===== config.mk =====
export PLATFORM = ihp-sg13g2
export DESIGN_NAME = pattern_sweep_capture
export DESIGN_NICKNAME = d
export VERILOG_FILES = /design/src/rtl/pattern_sweep_pkg.sv /design/src/rtl/sweep_misr.sv /design/src/rtl/pattern_sweep_capture.sv
export SDC_FILE = /design/constraint.sdc
export NUM_CORES = 1
export LEC_CHECK = 0
export ABC_CLOCK_PERIOD_IN_PS = 1600
export BUFFER_PORTS_ARGS = -buffer_cell sg13g2_buf_1
export CAP_MARGIN = 40
export CORE_UTILIZATION = 45
export CTS_CLUSTER_DIAMETER = 40
export DETAILED_ROUTE_END_ITERATION = 6
export PLACE_DENSITY = 0.71
export SLEW_MARGIN = 20
export SYNTH_ARGS = -nofsm -noshare
export SYNTH_HDL_FRONTEND = slang
export SYNTH_SLANG_ARGS = --single-unit

===== constraint.sdc =====
create_clock -name CK -period 1.6 [get_ports CK]
set_input_delay 0.32 -clock CK [delete_from_list [all_inputs] [get_ports CK]]
set_output_delay 0.32 -clock CK [all_outputs]
set_load 0.005 [all_outputs]

===== src/rtl/pattern_sweep_pkg.sv =====
// Shared types, mode encodings and MISR step function for the pattern sweep engine.
package pattern_sweep_pkg;

  typedef enum logic [1:0] {IDLE, DRIVE, EMIT, DONE} sweep_state_t;

  localparam logic MODE_SWEEP  = 1'b0;
  localparam logic MODE_SINGLE = 1'b1;

  // Widest signature misr_next can handle; callers zero-extend into it.
  localparam int MISR_MAX_W = 64;

  function automatic logic [MISR_MAX_W-1:0] misr_next(
    input logic [MISR_MAX_W-1:0] sig,
    input logic [MISR_MAX_W-1:0] data,
    input logic [MISR_MAX_W-1:0] poly,
    input int                    width
  );
    logic [MISR_MAX_W-1:0] mask;
    logic [MISR_MAX_W-1:0] top;
    logic [MISR_MAX_W-1:0] nxt;
    mask = (width >= MISR_MAX_W) ? '1 : ((MISR_MAX_W'(1) << width) - MISR_MAX_W'(1));
    top  = sig >> (width - 1);
    nxt  = (sig << 1) ^ (top[0] ? poly : '0) ^ data;
    return nxt & mask;
  endfunction

endpackage


===== src/rtl/sweep_misr.sv =====
// Multiple-input signature register: load seeds it, enable folds one response in.
// Single-cycle update; no flow control of its own.
module sweep_misr
  import pattern_sweep_pkg::*;
#(
  parameter int               SIG_W = 16,
  parameter logic [SIG_W-1:0] POLY  = 16'h002D,
  parameter int               OUT_W = 1,
  parameter logic [SIG_W-1:0] SEED  = '0
) (
  input  logic             CK,
  input  logic             reset,
  input  logic             load,
  input  logic             enable,
  input  logic [OUT_W-1:0] data,
  output logic [SIG_W-1:0] signature
);

  always_ff @(posedge CK or posedge reset) begin
    if (reset) begin
      signature <= '0;
    end else if (load) begin
      signature <= SEED;
    end else if (enable) begin
      signature <= SIG_W'(misr_next(MISR_MAX_W'(signature), MISR_MAX_W'(data),
                                    MISR_MAX_W'(POLY), SIG_W));
    end
  end

endmodule


===== src/rtl/pattern_sweep_capture.sv =====
// Drives every (or one) IN_W-bit pattern into a DUT, captures its output after SETTLE cycles.
// One beat per >= SETTLE+1 cycles; a stalled resp_ready holds the beat and pauses the sweep.
module pattern_sweep_capture
  import pattern_sweep_pkg::*;
#(
  parameter int               IN_W     = 2,
  parameter int               OUT_W    = 1,
  parameter int               SETTLE   = 1,
  parameter int               SIG_W    = 16,
  parameter logic [SIG_W-1:0] POLY     = 16'h002D,
  parameter logic [SIG_W-1:0] SIG_SEED = '0
) (
  input  logic             CK,
  input  logic             reset,
  input  logic             start,
  input  logic             mode,
  input  logic [IN_W-1:0]  pat_in,
  input  logic             abort,
  output logic [IN_W-1:0]  dut_in,
  input  logic [OUT_W-1:0] dut_out,
  output logic             resp_valid,
  input  logic             resp_ready,
  output logic [IN_W-1:0]  resp_pat,
  output logic [OUT_W-1:0] resp_data,
  output logic             busy,
  output logic             done,
  output logic [SIG_W-1:0] signature
);

  localparam int              CNT_W       = (SETTLE > 1) ? $clog2(SETTLE) : 1;
  localparam logic [CNT_W-1:0] SETTLE_LAST = CNT_W'(SETTLE - 1);

  sweep_state_t     state, state_next;
  logic [IN_W-1:0]  pattern;
  logic [CNT_W-1:0] settle_cnt;
  logic             mode_q;
  logic             launch, capture, advance, finish, quit;

  assign dut_in = pattern;

  always_ff @(posedge CK or posedge reset) begin
    if (reset) state <= IDLE;
    else       state <= state_next;
  end

  always_comb begin
    state_next = state;
    launch     = 1'b0;
    capture    = 1'b0;
    advance    = 1'b0;
    finish     = 1'b0;
    quit       = 1'b0;
    case (state)
      IDLE, DONE: begin
        if (start) begin
          launch     = 1'b1;
          state_next = DRIVE;
        end
      end
      DRIVE: begin
        if (abort) begin
          quit       = 1'b1;
          state_next = IDLE;
        end else if (settle_cnt == SETTLE_LAST) begin
          capture    = 1'b1;
          state_next = EMIT;
        end
      end
      EMIT: begin
        // abort wins over a handshake in the same cycle
        if (abort) begin
          quit       = 1'b1;
          state_next = IDLE;
        end else if (resp_valid && resp_ready) begin
          if (mode_q == MODE_SINGLE || &pattern) begin
            finish     = 1'b1;
            state_next = DONE;
          end else begin
            advance    = 1'b1;
            state_next = DRIVE;
          end
        end
      end
      default: state_next = IDLE;
    endcase
  end

  always_ff @(posedge CK or posedge reset) begin
    if (reset) begin
      pattern    <= '0;
      settle_cnt <= '0;
      mode_q     <= MODE_SWEEP;
      resp_valid <= 1'b0;
      resp_pat   <= '0;
      resp_data  <= '0;
      busy       <= 1'b0;
      done       <= 1'b0;
    end else begin
      busy <= (state_next == DRIVE) || (state_next == EMIT);
      done <= (state_next == DONE);

      if (launch) begin
        pattern    <= (mode == MODE_SWEEP) ? '0 : pat_in;
        settle_cnt <= '0;
        mode_q     <= mode;
      end else if (advance) begin
        pattern    <= pattern + 1'b1;
        settle_cnt <= '0;
      end else if (state == DRIVE) begin
        settle_cnt <= settle_cnt + 1'b1;
      end

      if (capture) begin
        resp_valid <= 1'b1;
        resp_pat   <= pattern;
        resp_data  <= dut_out;
      end else if (quit || advance || finish) begin
        resp_valid <= 1'b0;
      end
    end
  end

  sweep_misr #(
    .SIG_W (SIG_W),
    .POLY  (POLY),
    .OUT_W (OUT_W),
    .SEED  (SIG_SEED)
  ) u_misr (
    .CK        (CK),
    .reset     (reset),
    .load      (launch),
    .enable    (capture),
    .data      (dut_out),
    .signature (signature)
  );

endmodule


== Word-level counts from Yosys, hierarchy flattened ==
Cells that the tools add are included.

* Register bits: 28
* Output and inout port bits: 24
* Word-level logic and storage cells: 66
* Memories kept: 0
* ROM bits: 0
* Bits in latches: 0
* Bits of input ports: 9
* Bits in writable memories: 0

* $mul: 0
* Magnitude comparators: 0
* Divide/modulo/power cells: 0
* Multiplexer cells: 33
* Shifts and indexed selects: 0
* Add/sub/neg operators: 2
* Equal/unequal tests: 6
* Bitwise operators: 2
* Reductions and logical operators: 13

{| class="wikitable"
|+ Operators by type and width
! cell !! number
|-
| $mux W16 || 2
|-
| $mux W1 || 20
|-
| $mux W2 || 9
|-
| $xor A16 B1 Y16 || 1
|-
| $xor A16 B16 Y16 || 1
|-
| $eq A2 B2 Y1 const B || 4
|-
| $mux W6 || 1
|-
| $pmux W2 S3 || 1
|-
| $reduce_bool A2 Y1 || 3
|-
| $eq A2 B1 Y1 const B || 2
|-
| $logic_or A1 B1 Y1 || 4
|-
| $reduce_or A2 Y1 || 2
|-
| $reduce_bool A3 Y1 || 1
|-
| $add A2 B1 Y2 const B || 1
|-
| $logic_not A2 Y1 || 1
|-
| $reduce_and A2 Y1 || 1
|-
| $add A1 B1 Y1 const B || 1
|-
| $logic_and A1 B1 Y1 || 1
|}

== Logic depth before layout (Yosys ltp) ==
Gate-level depths: netlist (run 1).

* Depth after elaboration: 10
* Gate-level depth with buffers: 6
* Depth with buffers taken out: 4

== Hierarchy ==
A second synthesis (run 1) with hierarchy kept.

* Cells, all modules: 132
* Area, all modules: 2474.8 sq um

{| class="wikitable"
|+ Modules (own cells, without submodules)
! module !! times used !! area each (sq um) !! cells an instance !! seq. area each (sq um)
|-
| sweep_misr || 1 || 1364.4 || 70 || 783.8
|-
| pattern_sweep_capture || 1 || 1110.4 || 62 || 587.9
|}

== Worst setup path after synthesis (run 1) ==
No wires, ideal clock.

* Path kind: input-to-reg
* From: input port abort
* To: register u_misr.signature[15]
* Path buffers: 1
* Arrival time: 0.786 ns
* Stages on the path: 5
* Required time: 1.478 ns
* Setup slack: 0.692 ns
* Setup time: 0.122 ns
* Cell sequence: nor3_2 a21oi_1 o21ai_1 buf_8 o21ai_1

* Word-level cells in the longest chain between the ends: 3

{| class="wikitable"
|+ Ends and longest elaborated chain
! element !! RTL line !! text
|-
| from (decl) || pattern_sweep_capture.sv:18 || <nowiki>input logic abort,</nowiki>
|-
| $mux W1 || pattern_sweep_capture.sv:61 || <nowiki>if (abort) begin</nowiki>
|-
| $mux W1 || pattern_sweep_capture.sv:53 || <nowiki>case (state)</nowiki>
|-
| $reduce_bool A2 Y1 (no line) || - ||
|-
| to (signal assigned) || sweep_misr.sv:25 || <nowiki>signature <= SIG_W'(misr_next(MISR_MAX_W'(signature), MISR_MAX_W'(data),</nowiki>
|-
| to (decl) || sweep_misr.sv:16 || <nowiki>output logic [SIG_W-1:0] signature</nowiki>
|}

No other way between the ends.
A chain may end at the register's enable or synchronous reset.

== Worst setup path in the final report (run 1) ==
* From: register state[0]
* To: register u_misr.signature[0]

* Word-level cells in the longest chain between the ends: 4
* Elaborated cells on any way between the ends: 8
* Those cells by class: 2 x eq/ne; 3 x mux; 3 x reduce/logical

{| class="wikitable"
|+ Ends and longest elaborated chain
! element !! RTL line !! text
|-
| from (decl) || pattern_sweep_capture.sv:33 || <nowiki>sweep_state_t state, state_next;</nowiki>
|-
| from (signal assigned) || pattern_sweep_capture.sv:43 || <nowiki>else state <= state_next;</nowiki>
|-
| $eq A2 B2 Y1 / $logic_not A2 Y1 (equally long branches) || pattern_sweep_capture.sv:53 ||
|-
| $reduce_or A2 Y1 || pattern_sweep_capture.sv:53 ||
|-
| $mux W1 || pattern_sweep_capture.sv:53 ||
|-
| $mux W16 / $reduce_bool A2 Y1 (equally long branches) || - ||
|}

Parallel ways exist; a longest one is shown, timed or not.

==> impl_metrics.json, run 1 <==
{
  "outcome": "finished, final reports clean",
  "clock_sinks": 28,
  "root_buffer": "buf_4",
  "firstDrtPassIters": 4,
  "drv_cap": 0,
  "drt_iter0_markers": 60,
  "crit_required_ns": 1.67,
  "wl_per_cell_um": 23.1,
  "r2r_slack_ns": 0.50,
  "seqCellArea_um2": 1370,
  "p_clk_share_pct": 13.4,
  "fin_crit_ns": 1.10,
  "p_per_area_nw_per_um2": 722,
  "drt_wl_total_mm": 3.92,
  "worst_pin_slew_ns": 0.253,
  "hp-class": "in -> reg",
  "fp.dieW_um": 107,
  "io_buffers": 32,
  "cts_setup_buffers": 0,
  "synth.ff_latch_count": 28,
  "htreeDepth": 2,
  "cts_inserted_buffers": 5,
  "comb_power_share_pct": 21.6,
  "area_growth_pct": 12.5,
  "clk_latency_ns": 0.20,
  "drv_fanout": 0,
  "swShare_pct": 23.2,
  "synth_fp_nets": 138,
  "hold_buffers": 0,
  "fin_skew_ns": 0.00461,
  "fmax_mhz": 907,
  "final_hold_viol_count": 0,
  "drive_gt1_share_pct": 4.71,
  "fin_crit_sh_pct": 68.9,
  "clk_pin_slew_ns": 0.05,
  "internal_power_uw": 1460,
  "reg2reg_from": "state[0]",
  "cp.arrival_ns": 1.17,
  "crit_type": "reg -> reg",
  "crit_start": "state[0]",
  "route.detailed.drc": 0,
  "rsz0062_at_grt": "false",
  "r2r_cells": 4,
  "finalSetupTns_ns": 0,
  "rows": 18,
  "antenna_found_initial": 0,
  "netlist_area_um2": 2340,
  "p_leak_uw": 0.149,
  "whs_ns": 0.295,
  "antenna_cells": 0,
  "min-delay-start": "pat_in[0]",
  "num_vias": 987,
  "cts_resized": 0,
  "io_pins": 33,
  "die-area_um2": 11500,
  "ir_drop_mv": 5.28,
  "p_sw_uw": 440,
  "ys_types": 21,
  "taps": 0,
  "start_util_pct": 48.1,
  "hold_depth": 3,
  "grt_max_degree": 9,
  "hold_end": "dut_in[0]",
  "coreArea_um2": 4870,
  "r2r-end": "u_misr.signature[0]",
  "synth_seq_area_share_pct": 58.7,
  "seqPwrFrac_pct": 65.0,
  "relSlewSlack_pct": 89.9,
  "grt_first_pass_wirelength_mm": 6.36,
  "track_usage_pct": 5.23,
  "finalNetCount": 181,
  "grt_pass1_vias": 1017,
  "multi_input_area_um2": 815,
  "ys_warn_count": 1,
  "slew_violations": 0,
  "critPathLaunchType": "flip-flop",
  "endpoint_kind": "flip-flop",
  "syn_avg_cell_area_um2": 18.1,
  "overflow": 0,
  "via_per_inst": 5.81,
  "synth_cells": 129,
  "cts_tree": "built",
  "clock_path_buffers": 2,
  "finalSetupViolCount": 0,
  "n_fill_cell": 279,
  "crit_fanout": 8,
  "place.gp.congestion": 0.504,
  "die_height_um": 107,
  "hpwl_mm": 3.09,
  "drtAntennaViolNets": 0
}
through the flow:
step / std cells / utilization [%] / setup WS [ns] / power, uW / cell area (um^2)
after floorplan: 129 / - / 0.589 / 1560 / 2340
after global placement: 165 / 52.6 / 0.375 / 1650 / 2560
after detailed placement: 165 / 52.6 / 0.299 / 1660 / 2560
after CTS: 170 / 54.1 / 0.478 / 1910 / 2630
after global routing: 170 / 54.1 / 0.386 / 1990 / 2630
final: 170 / 54.1 / 0.497 / 1900 / 2630
cells by family after synthesis:
group / Yosys count / synth area share, %
buffers and inverters: 19 / 6.52
and+or+nand+nor: 41 / 15.5
muxes: 4 / 3.10
AOI/OAI and AO/OA: 29 / 11.2
xor gates and xnor gates: 8 / 4.97
DFF: 28 / 58.7
synthesized netlist by cell type:
library cell	number	area [um^2]
a21oi_1	6	54.4
and2_1	4	36.3
buf_2	1	9.07
buf_4	1	14.5
buf_8	2	47.2
dfrbpq_1	28	1370
inv_1	15	81.6
mux2_1	4	72.6
nand2_1	15	109
nand2_2	1	10.9
nand2b_1	2	18.1
nand3_1	7	63.5
nor2_1	2	14.5
nor2b_1	5	45.4
nor3_1	2	18.1
nor3_2	1	16.3
nor4_2	1	21.8
o21ai_1	23	209
or2_1	1	9.07
xnor2_1	7	102
xor2_1	1	14.5
layout make-up:
cell class | instances | area share [%]
repair buffers | 40 | 11.0
multi-input cells | 82 | 31.0
inverters | 15 | 3.10
clock buffers | 5 | 2.76
flip-flops and latches | 28 | 52.1
critical path: stages, from the launching register on:
cell and delay, ns:
dfrbpq_1 0.27, nor2b_1 0.19, nand2_1 0.26, buf_1 0.16, o21ai_1 0.10
worst max path at each step:
stage / end / slack [ns] / cells past startpoint
2_1_floorplan: busy / 0.59 / 1
3_3_place_gp: u_misr.signature[0] / 0.38 / 6
3_5_place_dp: u_misr.signature[12] / 0.30 / 6
4_1_cts: u_misr.signature[0] / 0.48 / 4
5_1_grt: u_misr.signature[0] / 0.39 / 4
6_report: u_misr.signature[0] / 0.50 / 4
metal layers:
| metal | wire length [um] | part of all wire (%) | GRT usage, % |
|---|---|---|---|
| Metal5 | 0 | 0 | 0 |
| Metal4 | 33 | 0.84 | 0 |
| Metal3 | 1770 | 45 | 8.41 |
| Metal2 | 2120 | 54 | 13.1 |
state kept, by name, summed over array words and instances, names as in the netlist:
signal            flops
mode_q                1
resp_pat              2
state                 2
done                  1
dut_in                2
resp_valid            1
resp_data             1
u_misr.signature     16
busy                  1
settle_cnt            1
placed cells by master, fill, tap and decap left out:
cell | netlist | routed
buf_1 | 0 | 40
nand2_2 | 1 | 1
xor2_1 | 1 | 1
nor2_1 | 2 | 2
o21ai_1 | 23 | 23
inv_1 | 15 | 15
nor2b_1 | 5 | 5
buf_4 | 1 | 5
nand2_1 | 15 | 15
a21oi_1 | 6 | 6
nor3_2 | 1 | 1
or2_1 | 1 | 1
dfrbpq_1 | 28 | 28
and2_1 | 4 | 4
xnor2_1 | 7 | 7
mux2_1 | 4 | 4
nand3_1 | 7 | 7
nor3_1 | 2 | 2
nor4_2 | 1 | 1
nand2b_1 | 2 | 2
power groups by stage:
stage,Sequential (uW),Clock [uW],Combinational [uW]
2_1_floorplan,1230,0,328
3_3_place_gp,1240,0,406
3_5_place_dp,1250,0,414
4_1_cts,1240,261,417
5_1_grt,1250,286,460
6_report,1230,254,410
Note: power is estimated with default switching activity, not from simulation.
==> inputs of run 2 (changes only) <==
- ABC_AREA: default -> 1
- ABC_CLOCK_PERIOD_IN_PS: 1600 -> 900
- PLACE_DENSITY: 0.71 -> 0.74
- clock period: 1.6 -> 0.9 ns (I/O delays scaled with it)
==> impl_metrics.json, run 2 <==
{
  "outcome": "finished, final reports clean",
  "crit_fanout": 5,
  "drt_wl_total_mm": 4.36,
  "crit_buf_inv": 2,
  "place.gp.congestion": 0.494,
  "final_common_cell": "buf_1",
  "crit_family": "simple AND/OR/NAND/NOR gates",
  "p_clk_share_pct": 13.2,
  "clock_path_buffers": 2,
  "finalNetCount": 212,
  "cp.arrival_ns": 0.97,
  "firstDrtPassIters": 4,
  "worstPathCellList": "buf_1 -> nor3_2 -> nand2_1 -> nand2_1 -> nor2_1 -> inv_1 -> nand2_1 -> nand2_1",
  "fp.dieW_um": 107,
  "antenna_found_initial": 0,
  "rows": 18,
  "htreeDepth": 2,
  "hp-class": "in -> reg",
  "critPathMaxStageDelay_ns": 0.21,
  "fin_crit_sh_pct": 99.1,
  "ys_types": 18,
  "internal_power_uw": 2790,
  "area_growth_pct": 25.3,
  "drtAntennaViolNets": 0,
  "drv_cap": 0,
  "synth_top_area_share_pct": 58.3,
  "drt_iter0_markers": 62,
  "synth.ff_latch_count": 28,
  "clk_pin_slew_ns": 0.05,
  "taps": 0,
  "critPathLaunchType": "flip-flop",
  "synth_cells": 147,
  "yosys.area.top_type": "dfrbpq_1",
  "n_fill_cell": 259,
  "drive_gt1_share_pct": 17.2,
  "io_buffers": 32,
  "via_per_inst": 5.39,
  "root_buffer": "buf_4",
  "total_power_uw": 3760,
  "clk_latency_ns": 0.20,
  "mostFrequentLayoutCells": "46 x buf_1, 26 x dfrbpq_1, 24 x nand2_1",
  "synth.most_common_cell": "nand2_1",
  "seqPwrFrac_pct": 58.6,
  "slowest_stage": "dfrbpq_2",
  "cts_tree": "built",
  "fin_skew_ns": 0.00520,
  "track_usage_pct": 5.60,
  "grt_pass1_vias": 1105,
  "netlist_area_um2": 2350,
  "wl_per_cell_um": 21.4,
  "hold_buffers": 0,
  "num_vias": 1100,
  "cts_inserted_buffers": 5,
  "synth_seq_area_share_pct": 58.3,
  "crit_type": "reg -> reg",
  "rsz0062_at_grt": "true",
  "start_util_pct": 48.0,
  "grt_first_pass_wirelength_mm": 6.92,
  "timing.critical_path.mode_cell": "nand2_1",
  "p_per_area_nw_per_um2": 1280,
  "crit_required_ns": 0.98,
  "drv_fanout": 0,
  "overflow": 0,
  "route.detailed.drc": 0,
  "synth.area.top_cells": "dfrbpq_1 58%, nand2_1 11%, o21ai_1 7.7%",
  "synthTopCellsByCount": "36 x nand2_1, 28 x dfrbpq_1, 23 x inv_1, 20 x o21ai_1, 9 x nor2_1",
  "largest_reg_flops": 16,
  "final_hold_viol_count": 0,
  "fin_crit_ns": 0.891,
  "die-area_um2": 11500,
  "io_pins": 33,
  "swShare_pct": 25.9,
  "p_leak_uw": 0.137,
  "slew_violations": 0,
  "coreArea_um2": 4900,
  "syn_avg_cell_area_um2": 16.0,
  "hpwl_mm": 3.50,
  "finalSetupViolCount": 0,
  "ys_warn_count": 1,
  "die_height_um": 107,
  "fmax_mhz": 1120,
  "relSlewSlack_pct": 91.7,
  "grt_max_degree": 9,
  "synth_flop_cell": "dfrbpq_1",
  "p_sw_uw": 975,
  "endpoint_kind": "flip-flop",
  "comb_power_share_pct": 28.2,
  "worst_pin_slew_ns": 0.208,
  "final_util_pct": 60.2,
  "antenna_cells": 0,
  "synth_fp_nets": 156,
  "clock_sinks": 28,
  "ir_drop_mv": 9.91,
  "regMostFlops": "u_misr.signature"
}
run 2: cell count changes in the layout (fill, tap and decap cells not counted), sizes merged, moves of 4 or more:
cell and delta:
a21oi -4, nor2 +8, buf +15, and2 -4, inv +9, nand2 +23
run 2: repair_timing:
action                     in CTS  in global routing
gates resized for setup         3                 13
setup endpoints to repair      18                 21
pin swaps                       4                  3
setup buffers                   3                  2
run 2: path summary, 6_finish.rpt:
kind	startpoint	end	slack (ns)	depth (start not counted)
setup / recovery	state[0]	busy	0.009	8
hold / removal	mode	mode_q	0.17	3
setup reg to reg	state[0]	busy	0.009	8
hold reg to reg	resp_pat[1]	resp_pat[1]	0.30	2
max in group asynchronous	reset	resp_valid	0.37	3
min in group asynchronous	reset	busy	0.25	2
run 2: through the flow:
stage	instance area (um^2)	hold slack, ns	worst slack (ns)	setup TNS [ns]	cells
after floorplan	2360	0.276	0.00213	0	147
after global placement	2760	0.283	-0.0205	-0.0291	192
after detailed placement	2760	0.289	-0.0650	-0.326	192
after CTS	2890	0.165	-0.00205	-0.00205	203
after global routing	2950	0.171	-0.0730	-0.970	204
final	2950	0.169	0.00852	0	204
run 2: final cells by class:
cell class                 count  area (um^2)  area share (%)
sequential                    28         1380            46.6
multi-input combinational     92          865            29.4
timing repair buffer          52          477            16.2
inverter                      24          136            4.62
clock buffer                   8         94.3            3.20
run 2: worst min-delay path: cells and delay by family:
family | cells | cell delay (ns)
AO/OA/AOI/OAI | 1 | 0.04
buffers and inverters | 1 | 0.07
AND/OR/NAND/NOR | 1 | 0.04
run 2: metal layers:
layer	wire (um)	vias to the layer above	part of all wire, %	GRT usage (%)
Metal5	7	-	0.16	0
Metal4	142	2	3.3	0.213
Metal3	1780	37	41	8.18
Metal2	2440	466	56	14.9
Metal1	-	595	-	-
run 2: power groups by stage:
stage | sequential [uW] | combinational [uW] | clock, uW
final | 2210 | 1060 | 497
after CTS | 2210 | 1020 | 514
after floorplan | 2220 | 572 | 0
after global placement | 2220 | 935 | 0
after global routing | 2230 | 1190 | 558
after detailed placement | 2230 | 958 | 0
run 2: cells by family (layout without fill, tap and decap cells):
group,after synthesis,after routing,share of synthesized area (%)
and+or+nand+nor,63,63,21.4
AOI/OAI and AO/OA,22,22,8.48
DFF,28,28,58.3
xor gates and xnor gates,6,6,3.70
buffers and inverters,27,84,7.40
muxes,1,1,0.771
==> inputs of run 3 (changes only) <==
- ABC_AREA: 1 -> 0
- SLEW_MARGIN: 20 -> default
==> impl_metrics.json, run 3 (synthesized netlist as in run 1, its figures left out) <==
{
  "io_pins": 33,
  "cts_inserted_buffers": 5,
  "fin_crit_ns": 0.898,
  "clk_latency_ns": 0.19,
  "cp.arrival_ns": 0.98,
  "largest_reg_flops": 16,
  "clock_sinks": 28,
  "p_sw_uw": 835,
  "grt_pass1_vias": 1080,
  "outcome": "finished, final reports clean",
  "crit_start": "state[1]",
  "die_height_um": 107,
  "final_common_cell": "buf_1",
  "ir_drop_mv": 9.75,
  "worst_pin_slew_ns": 0.176,
  "slew_violations": 0,
  "hp-class": "in -> reg",
  "drv_cap": 0,
  "dp_cells": 178,
  "mostFrequentLayoutCells": "46 x buf_1, 26 x dfrbpq_1, 23 x o21ai_1",
  "grt_first_pass_wirelength_mm": 6.78,
  "worstPathCellList": "buf_8 -> nor3_2 -> a21oi_1 -> o21ai_1 -> buf_4 -> o21ai_1",
  "taps": 0,
  "drt_wl_total_mm": 4.19,
  "final_hold_viol_count": 0,
  "p_per_area_nw_per_um2": 1260,
  "drive_gt1_share_pct": 12.8,
  "clock_path_buffers": 2,
  "seqPwrFrac_pct": 61.0,
  "grt_max_degree": 9,
  "num_vias": 1042,
  "p_leak_uw": 0.137,
  "antenna_found_initial": 0,
  "endpoint_kind": "flip-flop",
  "fin_ws_ns": 0.00190,
  "n_fill_cell": 283,
  "crit_fanout": 8,
  "postLayoutCellArea_um2": 2840,
  "final_cells": 187,
  "hold_buffers": 0,
  "clk_pin_slew_ns": 0.05,
  "comb_power_share_pct": 26.2,
  "area_growth_pct": 21.3,
  "slowest_stage": "dfrbpq_2",
  "crit_required_ns": 0.98,
  "drt_iter0_markers": 40,
  "critPathLaunchType": "flip-flop",
  "cts_tree": "built",
  "via_per_inst": 5.57,
  "crit_buf_inv": 2,
  "gr-usage-metal3_pct": 8.05,
  "placed_cell_area_um2": 2710,
  "grtUsagemetal4_pct": 0,
  "route.detailed.drc": 0,
  "die-area_um2": 11500,
  "antenna_cells": 0,
  "hpwl_mm": 3.26,
  "rows": 18,
  "grt_busiest_layer": "Metal2",
  "wl_per_cell_um": 22.4,
  "reg2reg_from": "state[1]",
  "rsz0062_at_grt": "true",
  "whs_ns": 0.157,
  "relSlewSlack_pct": 93.0,
  "fin_skew_ns": 0.00321,
  "coreArea_um2": 4870,
  "io_buffers": 32,
  "fp.dieW_um": 107,
  "fin_crit_sh_pct": 99.8,
  "finalNetCount": 198,
  "overflow": 0,
  "regMostFlops": "u_misr.signature",
  "fmax_mhz": 1110,
  "use_metal2_pct": 14.7,
  "firstDrtPassIters": 4,
  "timing.critical_path.mode_cell": "o21ai_1",
  "htreeDepth": 2,
  "drv_fanout": 0,
  "track_usage_pct": 5.49,
  "drtAntennaViolNets": 0,
  "crit_family": "compound AO/OA/AOI/OAI gates",
  "p_clk_share_pct": 12.8,
  "internal_power_uw": 2750,
  "swShare_pct": 23.3,
  "place.gp.congestion": 0.518,
  "root_buffer": "buf_4",
  "critPathMaxStageDelay_ns": 0.20,
  "final_util_pct": 58.3,
  "crit_type": "reg -> reg",
  "start_util_pct": 48.1,
  "finalSetupViolCount": 0,
  "min-delay-start": "pat_in[0]",
  "place_ws_ns": -0.0294
}
## run 3: worst paths after layout
path                                        endpoint  slack [ns]  cells past startpoint
min in group asynchronous                       done        0.31                      2
worst min register to register   u_misr.signature[1]        0.30                      2
worst max-delay path            u_misr.signature[10]       0.002                      6
worst max register to register  u_misr.signature[10]       0.002                      6
worst min-delay path                       dut_in[0]        0.16                      3
max in group asynchronous        u_misr.signature[3]        0.40                      3
## run 3: tightest hold or removal path: stages
cell	delay, ns
buf_1	0.05
nand3_1	0.04
o21ai_1	0.05
## run 3: power groups by stage
stage                     logic (uW)  clock network [uW]  registers [uW]
after global placement           872                   0            2200
after CTS                        915                 469            2190
after global routing            1050                 512            2220
after detailed placement         892                   0            2210
after floorplan                  582                   0            2190
final                            940                 460            2190
## run 3: what timing repair did
| action | in CTS | in global routing |
|---|---|---|
| pin swaps | 5 | 8 |
| setup buffers | 2 | 2 |
| resized for setup | 4 | 4 |
| setup endpoints to repair | 14 | 22 |
## run 3: metrics by stage
step	TNS, ns	power (uW)
6_report	0	3590
5_1_grt	-0.586	3780
4_1_cts	0	3570
3_5_place_dp	-0.233	3100
3_3_place_gp	0	3070
2_1_floorplan	0	2780
## run 3: area by class of cell
type / instances / area [um^2] / area share [%]
clock buffers: 5 / 72.6 / 2.56
multi-input cells: 82 / 822 / 29.0
flip-flops and latches: 28 / 1380 / 48.5
repair buffers: 57 / 484 / 17.1
inverters: 15 / 83.5 / 2.94
## run 3: metal layers
layer / wire length [um] / vias to the layer above / share of wire [%]
Metal5: 24 / - / 0.57
Metal4: 142 / 3 / 3.4
Metal3: 1700 / 25 / 40
Metal2: 2330 / 452 / 56
Metal1: - / 562 / -
